Note: the PDK is modified. The flow below ran on ASAP7 with modified .lib files, in which the cells' delays, pin capacitances and power were randomly rescaled. The results are therefore not those of the original ASAP7. The other PDK files (.lef, .gds, wire RC) are unchanged.

==> config.mk <==
export PLATFORM = asap7
export DESIGN_NAME = montgomery_const_gen_flat
export DESIGN_NICKNAME = d
export VERILOG_FILES = /design/src/rtl/montgomery_const_gen_if.sv /design/src/rtl/montgomery_const_gen.sv /design/src/flat_wrapper.sv
export SDC_FILE = /design/constraint.sdc
export NUM_CORES = 1
export LEC_CHECK = 0
export BC_NLDM_LIB_FILES = /design/modified/asap7sc7p5t_AO_RVT_FF_nldm_211120.lib /design/modified/asap7sc7p5t_INVBUF_RVT_FF_nldm_220122.lib /design/modified/asap7sc7p5t_OA_RVT_FF_nldm_211120.lib /design/modified/asap7sc7p5t_SIMPLE_RVT_FF_nldm_211120.lib /design/modified/asap7sc7p5t_SEQ_RVT_FF_nldm_220123.lib
export BUFFER_PORTS_ARGS = -buffer_cell BUFx2_ASAP7_75t_R
export CAP_MARGIN = 15
export CORE_MARGIN = 2.5
export CORE_UTILIZATION = 55
export CORNER = BC
export CTS_CLUSTER_SIZE = 20
export DETAILED_ROUTE_END_ITERATION = 7
export GPL_TIMING_DRIVEN = 0
export PLACE_DENSITY = 0.87
export SLEW_MARGIN = 15
export SYNTH_ARGS = -nofsm -noshare
export SYNTH_HDL_FRONTEND = slang
export SYNTH_SLANG_ARGS = --single-unit
==> constraint.sdc <==
# times in ps, capacitances in fF
create_clock -name clk -period 520 [get_ports clk]
set_input_delay 26 -clock clk [delete_from_list [all_inputs] [get_ports clk]]
set_output_delay 26 -clock clk [all_outputs]
set_load 0.5 [all_outputs]
==> src/rtl/montgomery_const_gen_if.sv <==
// rtl/montgomery_const_gen_if.sv - request/result bundle for the Montgomery constant generator
interface montgomery_const_gen_if #(
    parameter int DATA_WIDTH = 8
);
    localparam int KW = $clog2(DATA_WIDTH + 1);

    logic                  start;
    logic [DATA_WIDTH-1:0] modulus;
    logic                  busy;
    logic                  done;
    logic                  err;
    logic [KW-1:0]         r_log2;
    logic [DATA_WIDTH-1:0] r_mod;
    logic [DATA_WIDTH-1:0] r2_mod;
    logic [DATA_WIDTH-1:0] n_prime;

    // Requester side: issues a modulus, observes status and constants.
    modport master (
        output start,
        output modulus,
        input  busy,
        input  done,
        input  err,
        input  r_log2,
        input  r_mod,
        input  r2_mod,
        input  n_prime
    );

    // Generator side.
    modport slave (
        input  start,
        input  modulus,
        output busy,
        output done,
        output err,
        output r_log2,
        output r_mod,
        output r2_mod,
        output n_prime
    );
endinterface

==> src/rtl/montgomery_const_gen.sv <==
// rtl/montgomery_const_gen.sv - sequential R mod N, R^2 mod N and N' generator (MONT_NPRIME_EN enables N')
module montgomery_const_gen #(
    parameter int DATA_WIDTH = 8
) (
    input  logic                  clk,
    input  logic                  rst_n,
    montgomery_const_gen_if.slave bus
);
    localparam int DW = DATA_WIDTH;
    localparam int KW = $clog2(DATA_WIDTH + 1);

    typedef enum logic [2:0] {
        S_IDLE,
        S_LOAD,
        S_SQUARE,
        S_NPRIME,
        S_DONE
    } state_t;

    state_t          state_q;
    logic [DW-1:0]   n_q;
    logic [KW-1:0]   k_q;
    logic [KW-1:0]   i_q;
    logic [DW:0]     x_q;

    logic            done_q;
    logic            err_q;
    logic [KW-1:0]   r_log2_q;
    logic [DW-1:0]   r_mod_q;
    logic [DW-1:0]   r2_mod_q;

    logic [KW-1:0]   k_d;
    logic [DW:0]     pow2_d;
    logic [DW:0]     rmod_d;
    logic [DW:0]     x_dbl;
    logic [DW:0]     x_sq_d;
    logic            bad_mod;

`ifdef MONT_NPRIME_EN
    logic [DW:0]     t_q;
    logic [DW-1:0]   u_q;
    logic [DW-1:0]   n_prime_q;
    logic [DW-1:0]   mask_d;
    logic [DW:0]     t_sum;
    logic [DW:0]     t_d;
    logic [DW-1:0]   u_d;
`endif

    // Bit length of N, 2^K and R mod N = 2^K - N (valid because N < 2^K <= 2N).
    always_comb begin
        k_d    = '0;
        pow2_d = '0;
        for (int b = 0; b < DW; b++) begin
            if (n_q[b]) begin
                k_d = KW'(b + 1);
            end
        end
        for (int b = 0; b <= DW; b++) begin
            if (k_d == KW'(b)) begin
                pow2_d[b] = 1'b1;
            end
        end
        rmod_d  = pow2_d - {1'b0, n_q};
        bad_mod = !n_q[0] || (n_q < DW'(3));
    end

    // One modular doubling step: x < N keeps 2x within DW+1 bits, one subtract suffices.
    always_comb begin
        x_dbl  = x_q << 1;
        x_sq_d = x_dbl;
        if (x_dbl >= {1'b0, n_q}) begin
            x_sq_d = x_dbl - {1'b0, n_q};
        end
    end

`ifdef MONT_NPRIME_EN
    // Bitwise Hensel lifting of -N^-1: each step clears bit 0 of t by adding N when it is odd.
    always_comb begin
        mask_d = '0;
        for (int b = 0; b < DW; b++) begin
            if (i_q == KW'(b)) begin
                mask_d[b] = 1'b1;
            end
        end
        t_sum = t_q;
        u_d   = u_q;
        if (t_q[0]) begin
            t_sum = t_q + {1'b0, n_q};
            u_d   = u_q | mask_d;
        end
        t_d = t_sum >> 1;
    end
`endif

    // Control FSM with registered results; done pulses in the cycle the results appear.
    always_ff @(posedge clk) begin
        if (!rst_n) begin
            state_q  <= S_IDLE;
            n_q      <= '0;
            k_q      <= '0;
            i_q      <= '0;
            x_q      <= '0;
            done_q   <= 1'b0;
            err_q    <= 1'b0;
            r_log2_q <= '0;
            r_mod_q  <= '0;
            r2_mod_q <= '0;
`ifdef MONT_NPRIME_EN
            t_q       <= '0;
            u_q       <= '0;
            n_prime_q <= '0;
`endif
        end else begin
            done_q <= 1'b0;
            case (state_q)
                S_IDLE: begin
                    if (bus.start) begin
                        n_q     <= bus.modulus;
                        i_q     <= '0;
                        state_q <= S_LOAD;
                    end
                end

                S_LOAD: begin
                    k_q <= k_d;
                    x_q <= rmod_d;
                    i_q <= '0;
`ifdef MONT_NPRIME_EN
                    t_q <= {{DW{1'b0}}, 1'b1};
                    u_q <= '0;
`endif
                    if (bad_mod) begin
                        // Rejected modulus: flag the error and zero every constant.
                        state_q  <= S_DONE;
                        done_q   <= 1'b1;
                        err_q    <= 1'b1;
                        r_log2_q <= '0;
                        r_mod_q  <= '0;
                        r2_mod_q <= '0;
`ifdef MONT_NPRIME_EN
                        n_prime_q <= '0;
`endif
                    end else begin
                        state_q <= S_SQUARE;
                    end
                end

                S_SQUARE: begin
                    x_q <= x_sq_d;
                    if (i_q == k_q - KW'(1)) begin
                        i_q <= '0;
`ifdef MONT_NPRIME_EN
                        state_q <= S_NPRIME;
`else
                        state_q  <= S_DONE;
                        done_q   <= 1'b1;
                        err_q    <= 1'b0;
                        r_log2_q <= k_q;
                        r_mod_q  <= rmod_d[DW-1:0];
                        r2_mod_q <= x_sq_d[DW-1:0];
`endif
                    end else begin
                        i_q <= i_q + KW'(1);
                    end
                end

`ifdef MONT_NPRIME_EN
                S_NPRIME: begin
                    t_q <= t_d;
                    u_q <= u_d;
                    if (i_q == k_q - KW'(1)) begin
                        i_q       <= '0;
                        state_q   <= S_DONE;
                        done_q    <= 1'b1;
                        err_q     <= 1'b0;
                        r_log2_q  <= k_q;
                        r_mod_q   <= rmod_d[DW-1:0];
                        r2_mod_q  <= x_q[DW-1:0];
                        n_prime_q <= u_d;
                    end else begin
                        i_q <= i_q + KW'(1);
                    end
                end
`endif

                S_DONE: begin
                    state_q <= S_IDLE;
                end

                default: begin
                    state_q <= S_IDLE;
                end
            endcase
        end
    end

    assign bus.busy    = (state_q != S_IDLE);
    assign bus.done    = done_q;
    assign bus.err     = err_q;
    assign bus.r_log2  = r_log2_q;
    assign bus.r_mod   = r_mod_q;
    assign bus.r2_mod  = r2_mod_q;
`ifdef MONT_NPRIME_EN
    assign bus.n_prime = n_prime_q;
`else
    assign bus.n_prime = '0;
`endif
endmodule

==> src/flat_wrapper.sv <==
// flat-port wrapper written by rule: the top's interface ports become plain ports
module montgomery_const_gen_flat 
#(
    parameter int DATA_WIDTH = 8
)
  (clk, rst_n, bus_start, bus_modulus, bus_busy, bus_done, bus_err, bus_r_log2, bus_r_mod, bus_r2_mod, bus_n_prime);
  montgomery_const_gen_if #(.DATA_WIDTH(DATA_WIDTH)) bus_i ();
  input  logic clk;
  input  logic rst_n;
  input wire logic [$bits(bus_i.start)-1:0] bus_start;
  input wire logic [$bits(bus_i.modulus)-1:0] bus_modulus;
  output wire logic [$bits(bus_i.busy)-1:0] bus_busy;
  output wire logic [$bits(bus_i.done)-1:0] bus_done;
  output wire logic [$bits(bus_i.err)-1:0] bus_err;
  output wire logic [$bits(bus_i.r_log2)-1:0] bus_r_log2;
  output wire logic [$bits(bus_i.r_mod)-1:0] bus_r_mod;
  output wire logic [$bits(bus_i.r2_mod)-1:0] bus_r2_mod;
  output wire logic [$bits(bus_i.n_prime)-1:0] bus_n_prime;
  assign bus_i.start = bus_start;
  assign bus_i.modulus = bus_modulus;
  assign bus_busy = bus_i.busy;
  assign bus_done = bus_i.done;
  assign bus_err = bus_i.err;
  assign bus_r_log2 = bus_i.r_log2;
  assign bus_r_mod = bus_i.r_mod;
  assign bus_r2_mod = bus_i.r2_mod;
  assign bus_n_prime = bus_i.n_prime;
  montgomery_const_gen #(.DATA_WIDTH(DATA_WIDTH)) u_core (.clk(clk), .rst_n(rst_n), .bus(bus_i));
endmodule
==> asap7_excerpts/config.mk <==
# Some lines of asap7/config.mk
# The design's config.mk overrides what is set with ?=.
export DONT_USE_CELLS          = *x1p*_ASAP7* *xp*_ASAP7*
export DONT_USE_CELLS          += SDF* ICG*
export PLACE_DENSITY ?= 0.60
export MIN_ROUTING_LAYER       ?= M2
export MIN_CLK_ROUTING_LAYER   ?= M4
export MAX_ROUTING_LAYER       ?= M7
==> asap7_excerpts/tech.lef <==
# Some lines of asap7/lef/asap7_tech_1x_201209.lef
LAYER M2
  TYPE ROUTING ;
  DIRECTION HORIZONTAL ;
  WIDTH 0.018 ;
  PITCH 0.045 0.036 ;
END M2
LAYER M3
  TYPE ROUTING ;
  DIRECTION VERTICAL ;
  PITCH 0.036 ;
  WIDTH 0.018 ;
END M3
LAYER M4
  TYPE ROUTING ;
  DIRECTION HORIZONTAL ;
  PITCH 0.048 ;
  WIDTH 0.024 ;
END M4
LAYER M5
  TYPE ROUTING ;
  DIRECTION VERTICAL ;
  PITCH 0.048 ;
  WIDTH 0.024 ;
END M5
LAYER M6
  TYPE ROUTING ;
  DIRECTION HORIZONTAL ;
  PITCH 0.064 ;
  WIDTH 0.032 ;
END M6
LAYER M7
  TYPE ROUTING ;
  DIRECTION VERTICAL ;
  PITCH 0.064 ;
  WIDTH 0.032 ;
  TYPE ROUTING ;
  DIRECTION VERTICAL ;
END M7
# Some lines of asap7/lef/asap7sc7p5t_28_R_1x_220121a.lef
SITE asap7sc7p5t
  CLASS CORE ;
  SIZE 0.054 BY 0.270 ;
END asap7sc7p5t
==> asap7_excerpts/setRC.tcl <==
# Some lines of asap7/setRC.tcl
# kohm/um and fF/um, for estimates until the routed wires are extracted.
set_layer_rc -layer M2 -resistance 4.62311E-02 -capacitance 1.84542E-01
set_layer_rc -layer M3 -resistance 3.63251E-02 -capacitance 1.53955E-01
set_layer_rc -layer M4 -resistance 2.03083E-02 -capacitance 1.89434E-01
set_layer_rc -layer M5 -resistance 1.93005E-02 -capacitance 1.71593E-01
set_layer_rc -layer M6 -resistance 1.18619E-02 -capacitance 1.76146E-01
set_layer_rc -layer M7 -resistance 1.25311E-02 -capacitance 1.47030E-01
set_wire_rc -signal -resistance 3.23151E-02 -capacitance 1.73323E-01
set_wire_rc -clock -resistance 5.13971E-02 -capacitance 1.44549E-01
==> asap7_excerpts/modified/cells.lib <==
/* modified .lib: these are not the original PDK's values */
/* Excerpt of the modified library that the flow read. It holds, for a selection of cell families,
   the type with the most instances after synthesis of run 1. Some cells of the worst setup path
   after layout of run 1 are included. Delay tables are given for some arcs of that path, cut to the
   rows and columns near its slews and loads. Of an arc's conditions, only those that set its delay
   on the path are kept. Further tables are examples, with their first few index points only. Units
   and nominal conditions, the same in each file, are given once. Other cells, attributes and tables
   are omitted. */
/* /design/modified/asap7sc7p5t_AO_RVT_FF_nldm_211120.lib (modified) */
library (asap7sc7p5t_AO_RVT_FF_nldm_211120) {
  delay_model : table_lookup;
  capacitive_load_unit (1,ff);
  leakage_power_unit : "1pW";
  time_unit : "1ps";
  voltage_unit : "1V";
  nom_voltage : 0.77;
  lu_table_template (delay_template_7x7_x1) {
    variable_1 : input_net_transition;
    variable_2 : total_output_net_capacitance;
  }
  power_lut_template (power_template_7x7_x1) {
    variable_1 : input_transition_time;
    variable_2 : total_output_net_capacitance;
  }
  cell (AO21x1_ASAP7_75t_R) {
    area : 0.08748;
    leakage_power () {
      value : 97.598;
    }
    pin (Y) {
      direction : output;
      function : "(A1 * A2) + (B)";
      max_capacitance : 46.08;
      timing () {
        related_pin : "B";
        timing_sense : positive_unate;
        timing_type : combinational;
        when : "(!A1 * A2)";
        cell_fall (delay_template_7x7_x1) {
          index_1 ("5, 10, 20");
          index_2 ("0.72, 1.44, 2.88");
          values ( \
            "17.9831, 20.6027, 25.1536", \
            "19.3208, 21.9425, 26.4799", \
            "21.8272, 24.4748, 29.0396" \
          );
        }
      }
      internal_power () {
        related_pin : "B";
        when : "(!A1 * !A2)";
        rise_power (power_template_7x7_x1) {
          index_1 ("5, 10");
          index_2 ("0.72, 1.44");
          values ( \
            "0.156949, 0.164333", \
            "0.149413, 0.155489" \
          );
        }
      }
    }
    pin (A1) {
      direction : input;
      capacitance : 0.675809;
    }
    pin (A2) {
      direction : input;
      capacitance : 0.691249;
    }
    pin (B) {
      direction : input;
      capacitance : 0.691565;
    }
  }
}
/* /design/modified/asap7sc7p5t_INVBUF_RVT_FF_nldm_220122.lib (modified) */
library (asap7sc7p5t_INVBUF_RVT_FF_nldm_211120) {
  lu_table_template (delay_template_7x7_x1) {
    variable_1 : input_net_transition;
    variable_2 : total_output_net_capacitance;
  }
  cell (BUFx2_ASAP7_75t_R) {
    area : 0.0729;
    leakage_power () {
      value : 56.5361;
    }
    pin (Y) {
      direction : output;
      function : "A";
      max_capacitance : 92.16;
      timing () {
        related_pin : "A";
        timing_sense : positive_unate;
        timing_type : combinational;
        cell_rise (delay_template_7x7_x1) {
          index_1 ("5, 10");
          index_2 ("1.44, 2.88");
          values ( \
            "16.2979, 19.2352", \
            "18.2563, 21.186" \
          );
        }
      }
    }
    pin (A) {
      direction : input;
      capacitance : 0.657828;
    }
  }
  cell (INVx1_ASAP7_75t_R) {
    area : 0.04374;
    leakage_power () {
      value : 18.5912;
    }
    pin (Y) {
      direction : output;
      function : "!A";
      max_capacitance : 46.08;
      timing () {
        related_pin : "A";
        timing_sense : negative_unate;
        timing_type : combinational;
        cell_rise (delay_template_7x7_x1) {
          index_1 ("20, 40");
          index_2 ("1.44, 2.88, 5.76");
          values ( \
            "17.9096, 24.9152, 36.7007", \
            "23.8486, 33.2331, 47.4433" \
          );
        }
      }
    }
    pin (A) {
      direction : input;
      capacitance : 0.909342;
    }
  }
}
/* /design/modified/asap7sc7p5t_OA_RVT_FF_nldm_211120.lib (modified) */
library (asap7sc7p5t_OA_RVT_FF_nldm_211120) {
  lu_table_template (delay_template_7x7_x1) {
    variable_1 : input_net_transition;
    variable_2 : total_output_net_capacitance;
  }
  cell (OA211x2_ASAP7_75t_R) {
    area : 0.11664;
    pin (Y) {
      direction : output;
      function : "(A1 * B * C) + (A2 * B * C)";
      max_capacitance : 92.16;
      timing () {
        related_pin : "B";
        timing_sense : positive_unate;
        timing_type : combinational;
        when : "(A1 * A2 * C)";
        cell_fall (delay_template_7x7_x1) {
          index_1 ("5, 10, 20, 40");
          index_2 ("1.44, 2.88, 5.76");
          values ( \
            "25.5709, 28.4498, 33.0229", \
            "27.1545, 30.0301, 34.6137", \
            "30.2822, 33.1619, 37.7473", \
            "37.2423, 40.0897, 44.6696" \
          );
        }
      }
    }
    pin (A1) {
      direction : input;
      capacitance : 0.806337;
    }
    pin (A2) {
      direction : input;
      capacitance : 0.849924;
    }
    pin (B) {
      direction : input;
      capacitance : 0.651155;
    }
    pin (C) {
      direction : input;
      capacitance : 0.666419;
    }
  }
  cell (OA21x2_ASAP7_75t_R) {
    area : 0.10206;
    leakage_power () {
      value : 142.072;
    }
    pin (Y) {
      direction : output;
      function : "(A1 * B) + (A2 * B)";
      max_capacitance : 92.16;
    }
    pin (A1) {
      direction : input;
      capacitance : 0.921352;
    }
    pin (A2) {
      direction : input;
      capacitance : 0.96625;
    }
    pin (B) {
      direction : input;
      capacitance : 0.948118;
    }
  }
}
/* /design/modified/asap7sc7p5t_SIMPLE_RVT_FF_nldm_211120.lib (modified) */
library (asap7sc7p5t_SIMPLE_RVT_FF_nldm_250407) {
  lu_table_template (delay_template_7x7) {
    variable_1 : input_net_transition;
    variable_2 : total_output_net_capacitance;
  }
  power_lut_template (power_template_7x7) {
    variable_1 : input_transition_time;
    variable_2 : total_output_net_capacitance;
  }
  cell (AND2x2_ASAP7_75t_R) {
    area : 0.08748;
    cell_leakage_power : 52.092;
    leakage_power () {
      value : 52.092;
    }
    pin (Y) {
      direction : output;
      function : "(A * B)";
      max_capacitance : 92.16;
      timing () {
        related_pin : "A";
        timing_sense : positive_unate;
        timing_type : combinational;
        cell_rise (delay_template_7x7) {
          index_1 ("5, 10");
          index_2 ("1.44, 2.88, 5.76");
          values ( \
            "15.5394, 18.2002, 22.7901", \
            "16.5766, 19.2349, 23.8187" \
          );
        }
      }
      internal_power () {
        related_pin : "B";
        rise_power (power_template_7x7) {
          index_1 ("5, 10");
          index_2 ("1.44, 2.88");
          values ( \
            "0.895085, 0.924975", \
            "0.88155, 0.907677" \
          );
        }
      }
    }
    pin (A) {
      direction : input;
      capacitance : 0.791738;
    }
    pin (B) {
      direction : input;
      capacitance : 0.807815;
    }
  }
  cell (FAx1_ASAP7_75t_R) {
    area : 0.20412;
    cell_leakage_power : 133.796;
    leakage_power () {
      value : 133.796;
    }
    pin (CON) {
      direction : output;
      function : "(!A * !B) + (!A * !CI) + (!B * !CI)";
      max_capacitance : 46.08;
    }
    pin (SN) {
      direction : output;
      function : "(A * B * !CI) + (A * !B * CI) + (!A * B * CI) + (!A * !B * !CI)";
      max_capacitance : 46.08;
    }
    pin (A) {
      direction : input;
      capacitance : 2.51323;
    }
    pin (B) {
      direction : input;
      capacitance : 2.75764;
    }
    pin (CI) {
      direction : input;
      capacitance : 2.03109;
    }
  }
  cell (MAJx2_ASAP7_75t_R) {
    area : 0.13122;
    pin (Y) {
      direction : output;
      function : "(A * B) + (A * C) + (B * C)";
      max_capacitance : 92.16;
      timing () {
        related_pin : "B";
        timing_sense : positive_unate;
        timing_type : combinational;
        when : "(!A * C)";
        cell_rise (delay_template_7x7) {
          index_1 ("40, 80, 160");
          index_2 ("1.44, 2.88");
          values ( \
            "36.3533, 39.9045", \
            "44.076, 47.674", \
            "54.1008, 57.9894" \
          );
        }
      }
    }
    pin (A) {
      direction : input;
      capacitance : 0.811909;
    }
    pin (B) {
      direction : input;
      capacitance : 1.53836;
    }
    pin (C) {
      direction : input;
      capacitance : 1.32478;
    }
  }
  cell (NAND2x1_ASAP7_75t_R) {
    area : 0.08748;
    cell_leakage_power : 91.2785;
    leakage_power () {
      value : 91.2785;
    }
    pin (Y) {
      direction : output;
      function : "(!A) + (!B)";
      max_capacitance : 46.08;
      timing () {
        related_pin : "A";
        timing_sense : negative_unate;
        timing_type : combinational;
        cell_rise (delay_template_7x7) {
          index_1 ("5, 10");
          index_2 ("0.72, 1.44");
          values ( \
            "13.0283, 16.3921", \
            "15.7819, 19.1658" \
          );
        }
      }
    }
    pin (A) {
      direction : input;
      capacitance : 1.23004;
    }
    pin (B) {
      direction : input;
      capacitance : 1.23183;
    }
  }
  cell (NOR2x1_ASAP7_75t_R) {
    area : 0.08748;
    cell_leakage_power : 56.4237;
    leakage_power () {
      value : 56.4237;
    }
    pin (Y) {
      direction : output;
      function : "(!A * !B)";
      max_capacitance : 46.08;
      timing () {
        related_pin : "A";
        timing_sense : negative_unate;
        timing_type : combinational;
        cell_rise (delay_template_7x7) {
          index_1 ("5, 10");
          index_2 ("0.72, 1.44");
          values ( \
            "8.71783, 11.145", \
            "10.2837, 12.7884" \
          );
        }
      }
    }
    pin (A) {
      direction : input;
      capacitance : 1.52522;
    }
    pin (B) {
      direction : input;
      capacitance : 1.54587;
    }
  }
  cell (OR3x1_ASAP7_75t_R) {
    area : 0.08748;
    cell_leakage_power : 72.0786;
    leakage_power () {
      value : 72.0786;
    }
    pin (Y) {
      direction : output;
      function : "(A) + (B) + (C)";
      max_capacitance : 46.08;
      timing () {
        related_pin : "A";
        timing_sense : positive_unate;
        timing_type : combinational;
        cell_rise (delay_template_7x7) {
          index_1 ("5, 10, 20");
          index_2 ("0.72, 1.44");
          values ( \
            "10.5847, 12.7901", \
            "12.0757, 14.2839", \
            "14.1124, 16.3524" \
          );
        }
      }
    }
    pin (A) {
      direction : input;
      capacitance : 0.915173;
    }
    pin (B) {
      direction : input;
      capacitance : 0.858462;
    }
    pin (C) {
      direction : input;
      capacitance : 0.904775;
    }
  }
  cell (TIELOx1_ASAP7_75t_R) {
    area : 0.04374;
    cell_leakage_power : 0.959251;
    leakage_power () {
      value : 0.959251;
    }
    pin (L) {
      direction : output;
      function : "0";
    }
  }
  cell (XNOR2x2_ASAP7_75t_R) {
    area : 0.16038;
    cell_leakage_power : 191.413;
    leakage_power () {
      value : 191.413;
    }
    pin (Y) {
      direction : output;
      function : "(A * B) + (!A * !B)";
      max_capacitance : 92.16;
      timing () {
        related_pin : "B";
        timing_sense : negative_unate;
        timing_type : combinational;
        when : "!A";
        cell_fall (delay_template_7x7) {
          index_1 ("10, 20");
          index_2 ("1.44, 2.88");
          values ( \
            "49.717, 54.7149", \
            "53.4039, 58.4043" \
          );
        }
      }
    }
    pin (A) {
      direction : input;
      capacitance : 1.645;
    }
    pin (B) {
      direction : input;
      capacitance : 1.5418;
    }
  }
}
/* /design/modified/asap7sc7p5t_SEQ_RVT_FF_nldm_220123.lib (modified) */
library (asap7sc7p5t_SEQ_RVT_FF_nldm_220123) {
  lu_table_template (delay_template_7x7) {
    variable_1 : input_net_transition;
    variable_2 : total_output_net_capacitance;
  }
  power_lut_template (passive_power_template_7x1) {
    variable_1 : input_transition_time;
  }
  cell (DFFHQNx1_ASAP7_75t_R) {
    area : 0.2916;
    leakage_power () {
      value : 85.8979;
    }
    pin (QN) {
      direction : output;
      function : "IQN";
      max_capacitance : 46.08;
      timing () {
        related_pin : "CLK";
        timing_sense : non_unate;
        timing_type : rising_edge;
        cell_fall (delay_template_7x7) {
          index_1 ("20, 40, 80, 160");
          index_2 ("1.44, 2.88, 5.76");
          values ( \
            "40.8338, 46.721, 55.7601", \
            "44.8334, 50.7193, 59.7582", \
            "50.1108, 55.9934, 65.0404", \
            "56.9606, 62.8468, 71.8977" \
          );
        }
      }
    }
    pin (CLK) {
      direction : input;
      capacitance : 0.574211;
      internal_power () {
        when : "(!D * !QN)";
        fall_power (passive_power_template_7x1) {
          index_1 ("5, 10, 20");
          values ( \
            "1.1825, 1.17295, 1.16446" \
          );
        }
      }
    }
    pin (D) {
      direction : input;
      capacitance : 0.683485;
    }
    ff (IQN,IQNN) {
      clocked_on : "CLK";
      next_state : "!D";
    }
  }
}
Results with the modified .lib:
* Yosys cells after proc, flatten, opt, wreduce, memory -nomap -nowiden
Cells that the tools add are included.
W data, S select, Z words.
** Word-level totals
- Bits in registers :: 49
- Bits in latches :: 0
- Memory bits (writable) :: 0
- Memory bits (read-only) :: 0
- Input port bits :: 11
- Output and inout port bits :: 31
- Word-level logic and storage cells :: 79
- Memories :: 0
** Cells by class
- Add/sub/neg operators :: 4
- Multiply operators :: 0
- Divide/modulo/power cells :: 0
- Order comparisons :: 2
- Eq/ne operators :: 13
- Shifts and indexed selects :: 0
- Muxes and demuxes :: 39
- Bitwise gates (word level) :: 0
- Reduce and logical (&&, ||, !) cells :: 11
** Operator list (number)
- $pmux W8 S2 :: 3
- $mux W4 :: 11
- $mux W8 :: 4
- $eq A4 B3 Y1 const B :: 4
- $sub A8 B8 Y8 :: 2
- $mux W1 :: 13
- $pmux W4 S3 :: 1
- $ge A9 B8 Y1 :: 1
- $mux W3 :: 3
- $pmux W3 S3 :: 1
- $eq A4 B2 Y1 const B :: 2
- $lt A8 B2 Y1 const B :: 1
- $pmux W4 S2 :: 1
- $reduce_and A2 Y1 :: 3
- $reduce_bool A3 Y1 :: 2
- $add A4 B1 Y4 const B :: 1
- $eq A4 B1 Y1 const B :: 1
- $eq A4 B4 Y1 :: 1
- $logic_not A4 Y1 :: 1
- $ne A2 B1 Y1 const B :: 2
- $pmux W1 S2 :: 2
- $sub A4 B1 Y4 const B :: 1
- $eq A3 B1 Y1 const B :: 1
- $eq A3 B2 Y1 const B :: 1
- 6 further kinds :: 6

* Logic depth before layout (Yosys ltp)
Gate-level depths: netlist of run 1.
- Depth after elaboration :: 13
- Depth in mapped cells :: 10
- Gate-level depth less buffers :: 9

* Least setup slack after synthesis of run 1
No wires, ideal clock.
- Kind :: register to register
- From :: reg u_core.x_q[0]
- To :: reg u_core.x_q[5]
- Data arrival time :: 378.9 ps
- Data required time :: 510.6 ps
- Setup slack :: 131.8 ps
- Cell stages (with the launch flop) :: 10
- Buffers on the path :: 0
- Clock period less this slack :: 388.2 ps
- Path through :: DFFHQNx1 -> INVx1 -> FAx1 -> FAx1 -> MAJx2 -> MAJx2 -> XNOR2x2 -> OA211x2 -> AO21x1 -> OA221x2
** Between the ends
- Longest elaborated chain between the ends :: 3
** RTL lines
- start: declaration :: RTL line montgomery_const_gen.sv:24 : logic [DW:0] x_q;
- start signal: assignment :: RTL line montgomery_const_gen.sv:126 : x_q <= rmod_d;
- start signal: assignment :: RTL line montgomery_const_gen.sv:149 : x_q <= x_sq_d;
- $sub A8 B8 Y8 or $ge A9 B8 Y1 (tied branches) :: RTL line montgomery_const_gen.sv:72, montgomery_const_gen.sv:71
- $mux W8 (*) :: RTL line montgomery_const_gen.sv:71 : if (x_dbl >= {1'b0, n_q}) begin
- $pmux W8 S2 (*) :: RTL line montgomery_const_gen.sv:115 : case (state_q)
Mark *: on every way between the ends. The rest lies on a longest branch, timed or not.
A chain may end at the register's enable or synchronous reset.

* Worst setup path after layout of run 1
Same ends and word-level chain as after synthesis.

* The excerpt's cells in the synthesized netlist of run 1
** Instances and area
- INVx1 :: number 51, area of all instances 2.231 um2
- DFFHQNx1 :: number 49, area of all instances 14.288 um2
- AO21x1 :: number 28, area of all instances 2.449 um2
- AND2x2 :: number 27, area of all instances 2.362 um2
- OA21x2 :: number 22, area of all instances 2.245 um2
- BUFx2 :: number 21, area of all instances 1.531 um2
- NAND2x1 :: number 20, area of all instances 1.750 um2
- OA211x2 :: number 17, area of all instances 1.983 um2
- OR3x1 :: number 14, area of all instances 1.225 um2
- XNOR2x2 :: number 9, area of all instances 1.443 um2
- NOR2x1 :: number 4, area of all instances 0.350 um2
- FAx1 :: number 2, area of all instances 0.408 um2
- MAJx2 :: number 2, area of all instances 0.262 um2
- TIELOx1 :: number 1, area of all instances 0.044 um2
- other types (28) :: number 105, area of all instances 13.107 um2
- all cells :: number 372, area of all instances 45.679 um2

* Slew, load and delay along the final worst setup path of run 1
With extracted wires. A load is pins plus wire; the timer also models wire resistance, so a delay can differ from the table's value at that load.
** Launch
- Kind :: register to register
- Clock arrival at the launching flip-flop :: 55.7 ps
** Arcs
- DFFHQNx1 :: timing arc CLK->QN, transitions rise->fall, input wire delay 0.0 ps, input transition 45.0 ps, output load 4.24 fF, arc delay 55.3 ps, output arrival 111.0 ps
- INVx1 :: timing arc A->Y, transitions fall->rise, input wire delay 0.6 ps, input transition 33.6 ps, output load 3.50 fF, arc delay 33.4 ps, output arrival 145.0 ps
- FAx1 :: timing arc A->CON, transitions rise->fall, input wire delay 0.2 ps, input transition 44.2 ps, output load 5.36 fF, arc delay 51.3 ps, output arrival 196.5 ps
- FAx1 :: timing arc CI->CON, transitions fall->rise, input wire delay 0.2 ps, input transition 82.6 ps, output load 3.39 fF, arc delay 67.6 ps, output arrival 264.3 ps
- MAJx2 :: timing arc B->Y, transitions rise->rise, input wire delay 0.2 ps, input transition 90.5 ps, output load 1.53 fF, arc delay 45.6 ps, output arrival 310.0 ps
- MAJx2 :: timing arc C->Y, transitions rise->rise, input wire delay 0.1 ps, input transition 14.5 ps, output load 1.71 fF, arc delay 26.4 ps, output arrival 336.6 ps
- XNOR2x2 :: timing arc B->Y, transitions rise->fall, input wire delay 0.1 ps, input transition 14.3 ps, output load 0.79 fF, arc delay 49.0 ps, output arrival 385.8 ps
- OA211x2 :: timing arc B->Y, transitions fall->fall, input wire delay 0.1 ps, input transition 13.5 ps, output load 0.83 fF, arc delay 27.0 ps, output arrival 412.9 ps
- AO21x1 :: timing arc B->Y, transitions fall->fall, input wire delay 0.1 ps, input transition 10.0 ps, output load 2.83 fF, arc delay 26.1 ps, output arrival 439.0 ps
- OA221x2 :: timing arc B1->Y, transitions fall->fall, input wire delay 0.4 ps, input transition 21.9 ps, output load 1.30 fF, arc delay 25.9 ps, output arrival 465.3 ps
** At the end point
- Data arrival time :: 465.5 ps
- Data required time :: 575.2 ps
- Setup slack :: 109.8 ps

Results with the modified .lib:
==> metrics.txt, run 1 <==
Pleak 29.1 nW; global placer's final weighted congestion 0.599; fin. max-slew vios 0; initial core utilization 56.5%; Port Buf Inserts 32; kind of start point of the critical path register; post-CTS resize count 0; top cells by count, synth INVx1, DFFHQNx1, AO21x1, AND2x2, OA21x2; status complete, no violations; drt total wl 923 um; Sw Ratio 29.6%; top cells by area, synth DFFHQNx1, AO21x1, AND2x2, OA21x2, INVx1; vias 3334; crit-path max FO 3; Synth Flop Type DFFHQNx1; max_cap viols 0; drc violations 0; Clock Latency Late Sink 57 ps; CP max stage cell FAx1; TritonRoute pass-1 iters 4; share of post-route cells with drive strength above 1 41.9%; Post-Syn Area per Cell 0.123 sq um; Std-Cell Rows 33; maximum VDD drop 3.14 mV; Worst-Margin Slew 105 ps; yosys warns 1; total power 0.000536 W; M2 usage 12.7%; Antenna Cells 0; CTS Sinks 49; Slew Limit Headroom 67.2%; ys async rst share 0%; cells along the critical path INVx1 -> FAx1 -> FAx1 -> MAJx2 -> MAJx2 -> XNOR2x2 -> OA211x2 -> AO21x1 -> OA221x2; final worst slack 110 ps; Final Skew 5.59 ps; Max Freq 2440 MHz; M3 Usage GRT 11.3%; H-tree levels 2; crit share post-route 78.9%; RSZ-0062 raised after global routing no; Hold Fails Final Rpt 0; WP buf/inv 1; top cell type's share of synthesized area 31.3%; All-Layer GR Usage 5.64%; Post-Synthesis Cells 372; hold crit path type input port to register; Die X-Extent 14.1 um; Max clock buf depth 2; Hold-fix buffers, CTS 8; crit path kind register to register; I/O pin count 42; flip-flop and latch area 14.3 sq um; grt ovf 0; CTS tree done; setup TNS 0 ps; footprint of the multi-input gates 26.2 sq um; routed vias/inst 6.76; flops & latches, synth 49; Yosys top cell by area DFFHQNx1; post-DR wirelength/cell 1.87 um; endpoints failing setup 0; Place WS 113 ps; CP Capture Type register; Fill cells 439; Detail Route Antenna Nets 0; Int Pwr 0.000377 W; Sequential Power Share 47.4%; Num CTS Buffers 5; Clk pwr share 15.0%; Power Density 10400 mW/mm^2; Max stage delay on crit path 68 ps; final hold slack 4.02 ps; most common cell in the synthesized netlist INVx1; HPWL after DPL 767 um; Data required, critical path 575 ps; largest net degree at the start of global routing 15; DRT iter0 DRCs 103; Psw 0.000158 W; Die Y 14.1 um; CTS clk-pin slew, worst paths 45 ps; sequential fraction of the synthesis area 31.3%; Tmin final 410 ps; Core Region 80.8 sq um; post-placement cell area 50.2 sq um; clock root cell BUFx2; area delta synth->final 12.8%; Final nets 439; Comb pwr share 37.6%; total die area 199 sq um; grt peak-use layer M2; crit path DAT 465 ps; M4 Usage GRT 1.73%; post-synthesis cell type count 42; CP top delay family adder cells; synthesized area 45.7 sq um; number of global-route vias before repair 3043; post-CTS setup buffers 0; final instance area 51.5 sq um; first-pass GRT wire length 1490 um
==> power groups by stage <==
stage / logic [W] / registers (W) / clock network, W
after floorplan: 0.000182 / 0.000261 / 0
after global placement: 0.000197 / 0.000262 / 0
after detailed placement: 0.000199 / 0.000262 / 0
after CTS: 0.000200 / 0.000254 / 0.0000811
after global routing: 0.000208 / 0.000255 / 0.0000849
final: 0.000202 / 0.000254 / 0.0000804
==> worst paths after layout <==
kind                       startpoint                   to  slack (ps)  cells past startpoint
setup / recovery        u_core.x_q[0]        u_core.x_q[5]         110                      9
hold / removal                  rst_n      u_core.bus.done           4                      2
setup reg to reg        u_core.x_q[0]        u_core.x_q[5]         110                      9
hold reg to reg   u_core.bus.r_mod[0]  u_core.bus.r_mod[0]          55                      2
==> cells by family (layout without fill, tap and decap cells) <==
logic type | count (synthesis) | in the layout | share of synthesized area, %
simple gates | 99 | 99 | 20.5
other cells | 1 | 8 | 0.0958
compound gates | 113 | 113 | 28.2
xor+xnor | 20 | 20 | 7.15
flops | 49 | 49 | 31.3
buf+inv | 86 | 134 | 11.3
fa+ha+maj | 4 | 4 | 1.47
==> per-stage QoR <==
step           instances  util, %
2_1_floorplan        379        -
3_3_place_gp         477     62.2
3_5_place_dp         477     62.2
4_1_cts              493     63.7
5_1_grt              493     63.7
6_report             493     63.7
==> flip-flops by register name, summed over array words and instances, names as in the netlist <==
name and count:
u_core.bus.done 1, u_core.x_q 8, u_core.bus.r_mod 8, u_core.i_q 4, u_core.k_q 4, u_core.bus.err 1, u_core.state_q 3, u_core.n_q 8
u_core.bus.r_log2 4, u_core.bus.r2_mod 8
==> worst register-to-register path: cells and delay by family (launching register included) <==
kind / cells / stage delay (ps)
buffers and inverters: 1 / 34
XOR/XNOR: 1 / 49
adder cells (fa/ha/maj): 4 / 192
flip-flops: 1 / 55
AO/OA/AOI/OAI: 3 / 80
==> metal layers <==
layer | up-vias | wire (um)
M7 | - | 0
M6 | 0 | 0
M5 | 0 | 27
M4 | 32 | 100
M3 | 194 | 438
M2 | 1766 | 356
M1 | 1342 | -
==> layout make-up <==
type	instances	area share (%)
flip-flops and latches	49	27.7
repair buffers	40	5.66
clock inverters	1	0.142
multi-input cells	236	50.8
plain buffers	35	5.69
well taps	66	3.74
inverters	51	4.33
clock buffers	7	1.19
tie cells	8	0.679
==> layout by cell type (no fill, tap or decap), types with 3 or more instances in the layout <==
cell      synthesis  final
BUFx2            21     67
INVx1            51     51
DFFHQNx1         49     49
AO21x1           28     28
AND2x2           27     27
OA21x2           22     22
NAND2x1          20     20
OA211x2          17     17
AND3x1           15     15
OR3x1            14     14
OAI21x1          13     13
BUFx3             9      9
XNOR2x2           9      9
AO32x1            8      8
TIELOx1           1      8
XOR2x2            7      7
AO22x1            7      7
OR4x1             5      5
BUFx4f            4      4
NOR2x1            4      4
AOI21x1           4      4
OAI22x1           4      4
AOI211x1          3      3
OR2x2             3      3
No activity file was read; power rests on OpenSTA's default activity.
==> inputs of run 2 (changes only) <==
--- a/config.mk
+++ b/config.mk
@@ -5,6 +5,7 @@
 export SDC_FILE = /design/constraint.sdc
 export NUM_CORES = 1
 export LEC_CHECK = 0
+export ABC_AREA = 1
 export BC_NLDM_LIB_FILES = /design/modified/asap7sc7p5t_AO_RVT_FF_nldm_211120.lib /design/modified/asap7sc7p5t_INVBUF_RVT_FF_nldm_220122.lib /design/modified/asap7sc7p5t_OA_RVT_FF_nldm_211120.lib /design/modified/asap7sc7p5t_SIMPLE_RVT_FF_nldm_211120.lib /design/modified/asap7sc7p5t_SEQ_RVT_FF_nldm_220123.lib
 export BUFFER_PORTS_ARGS = -buffer_cell BUFx2_ASAP7_75t_R
 export CAP_MARGIN = 15
==> constraint.sdc (replaced) <==
# times in ps, capacitances in fF
create_clock -name clk -period 430 [get_ports clk]
set_input_delay 21.5 -clock clk [delete_from_list [all_inputs] [get_ports clk]]
set_output_delay 21.5 -clock clk [all_outputs]
set_load 0.5 [all_outputs]
Results with the modified .lib:
==> metrics.txt, run 2 <==
status complete, no violations (unchanged); Post-Synthesis Cells 419 (was 372); Max Freq 2610 MHz (was 2440 MHz); flops & latches, synth 49 (unchanged); ys async rst share 0% (unchanged); global placer's final weighted congestion 0.580 (was 0.599); yosys warns 1 (unchanged); maximum VDD drop 3.28 mV (was 3.14 mV); Clk pwr share 15.5% (was 15.0%); Comb pwr share 41.8% (was 37.6%); XOR/XNOR Fraction of Synth Area 4.42% (was 7.15%); footprint of the multi-input gates 28.0 sq um (was 26.2 sq um); area delta synth->final 14.1% (was 12.8%); Synth Flop Type DFFHQNx1 (unchanged); crit path DAT 429 ps (was 465 ps); setup TNS 0 ps (unchanged); Sequential Power Share 42.7% (was 47.4%); top cells by area, synth DFFHQNx1, OA21x2, AOI21x1, AND2x2, INVx1 (was DFFHQNx1, AO21x1, AND2x2, OA21x2, INVx1); Port Buf Inserts 32 (unchanged); Max clock buf depth 2 (unchanged); number of global-route vias before repair 3253 (was 3043); most frequent cells in the layout BUFx2, INVx1, DFFHQNx1, OA21x2, AND2x2 (was BUFx2, INVx1, DFFHQNx1, AO21x1, AND2x2); Pleak 30.1 nW (was 29.1 nW); top cell type's share of synthesized area 29.9% (was 31.3%); total die area 205 sq um (was 199 sq um); Simple-Gate Fraction of Synth Area 21.4% (was 20.5%); grt ovf 0 (unchanged); Post-Syn Area per Cell 0.114 sq um (was 0.123 sq um); HPWL after DPL 789 um (was 767 um); most common cell in the synthesized netlist INVx1 (unchanged); Psw 0.000241 W (was 0.000158 W); Slew Limit Headroom 65.5% (was 67.2%); sequential fraction of the synthesis area 29.9% (was 31.3%); Power Density 13700 mW/mm^2 (was 10400 mW/mm^2); DRT iter0 DRCs 88 (was 103); H-tree levels 2 (unchanged); post-placement cell area 52.4 sq um (was 50.2 sq um); post-synthesis adder-cell area fraction 0.854% (was 1.47%); kind of start point of the critical path register (unchanged); RSZ-0062 raised after global routing no (unchanged); crit-path max FO 3 (unchanged); first-pass GRT wire length 1560 um (was 1490 um); drt total wl 949 um (was 923 um); largest net degree at the start of global routing 15 (unchanged); Yosys top cell by area DFFHQNx1 (unchanged); Detail Route Antenna Nets 0 (unchanged); vias 3510 (was 3334); post-DR wirelength/cell 1.73 um (was 1.87 um); initial core utilization 58.1% (was 56.5%); post-CTS resize count 0 (unchanged); synthesized area 47.8 sq um (was 45.7 sq um); post-synthesis cell type count 34 (was 42); most common cell after layout, fill and taps aside BUFx2 (unchanged); Num CTS Buffers 5 (unchanged); Antenna Cells 0 (unchanged); crit path kind register to register (unchanged); fin. max-slew vios 0 (unchanged); Final nets 496 (was 439); largest family of logic cells by synthesized area compound AO/OA/AOI/OAI gates (unchanged); Final Skew 6.25 ps (was 5.59 ps); Sw Ratio 32.2% (was 29.6%); All-Layer GR Usage 5.60% (was 5.64%); Fill cells 426 (was 439); I/O pin count 42 (unchanged); Die X-Extent 14.3 um (was 14.1 um); CTS clk-pin slew, worst paths 43 ps (was 45 ps); top cells by count, synth INVx1, DFFHQNx1, OA21x2, AND2x2, NOR2x1 (was INVx1, DFFHQNx1, AO21x1, AND2x2, OA21x2); share of post-route cells with drive strength above 1 42.0% (was 41.9%); Data required, critical path 477 ps (was 575 ps); drc violations 0 (unchanged); CTS tree done (unchanged); hold crit path type input port to register (unchanged); Int Pwr 0.000506 W (was 0.000377 W); Tmin final 383 ps (was 410 ps); Core Region 82.3 sq um (was 80.8 sq um); post-synthesis compound-gate area fraction 31.9% (was 28.2%); endpoints failing setup 0 (unchanged); final core occ 66.3% (was 63.7%); Hold Fails Final Rpt 0 (unchanged); final instance area 54.5 sq um (was 51.5 sq um); flip-flop and latch area 14.3 sq um (unchanged); Worst-Margin Slew 111 ps (was 105 ps); CP Capture Type register (unchanged); Die Y 14.3 um (was 14.1 um); crit share post-route 89.0% (was 78.9%); CTS Sinks 49 (unchanged); TritonRoute pass-1 iters 4 (unchanged); total power 0.000747 W (was 0.000536 W); Std-Cell Rows 33 (unchanged); routed vias/inst 6.39 (was 6.76); clock root cell BUFx2 (unchanged); max_cap viols 0 (unchanged); Clock Latency Late Sink 56 ps (was 57 ps)
run 2: cell type report:
type / count / area share [%]
multi-input combinational: 271 / 51.3
sequential: 49 / 26.2
timing repair buffer: 50 / 6.68
inverter: 73 / 6.12
buffer: 25 / 3.93
tap: 66 / 3.53
clock buffer: 7 / 1.58
tie: 8 / 0.642
run 2: final timing paths:
path | to | slack [ps] | cells after the start | start
setup / recovery | u_core.bus.r2_mod[5] | 47 | 9 | u_core.x_q[0]
setup reg to reg | u_core.bus.r2_mod[5] | 47 | 9 | u_core.x_q[0]
hold / removal | u_core.bus.r2_mod[7] | 2 | 3 | rst_n
hold reg to reg | u_core.bus.r2_mod[6] | 55 | 2 | u_core.bus.r2_mod[6]
run 2: timing repair:
action	in CTS	in global routing
hold buffers	18	0
setup buffers	0	0
endpoints found under the hold margin	9	0
run 2: metal layers:
metal	GRT usage (%)	vias up	wire, um
M6	0	0	0
M2	13.3	1861	403
M4	1.95	18	97
M5	0.888	0	13
M7	0	-	0
M1	-	1448	-
M3	10.8	183	434
run 2: through the flow:
| stage | setup slack, ps | hold WS [ps] | cells |
|---|---|---|---|
| 2_1_floorplan | 75.1 | 22.6 | 426 |
| 3_3_place_gp | 54.6 | 41.5 | 524 |
| 3_5_place_dp | 50.6 | 41.6 | 524 |
| 4_1_cts | 46.9 | 2.43 | 549 |
| 5_1_grt | 36.2 | 0.150 | 549 |
| 6_report | 47.2 | 1.89 | 549 |
run 2: critical path: stages (launching register included):
cell      delay, ps
DFFHQNx1         51
INVx1            36
FAx1             67
FAx1             59
NAND2x1          45
AOI22x1          16
XNOR2x2          45
AOI21x1          17
AND2x2           20
OA21x2           15
run 2: cell families after synthesis:
family	count (synthesis)
other cells	1
compound gates	143
simple gates	113
flops	49
buf+inv	98
fa+ha+maj	2
xor+xnor	13
run 2: power groups by stage:
stage	sequential [W]	combinational [W]	clock, W
global placement	0.000329	0.000304	0
global route	0.000320	0.000324	0.000120
finish	0.000319	0.000312	0.000116
CTS	0.000319	0.000312	0.000116
floorplan	0.000327	0.000281	0
detailed placement	0.000329	0.000308	0
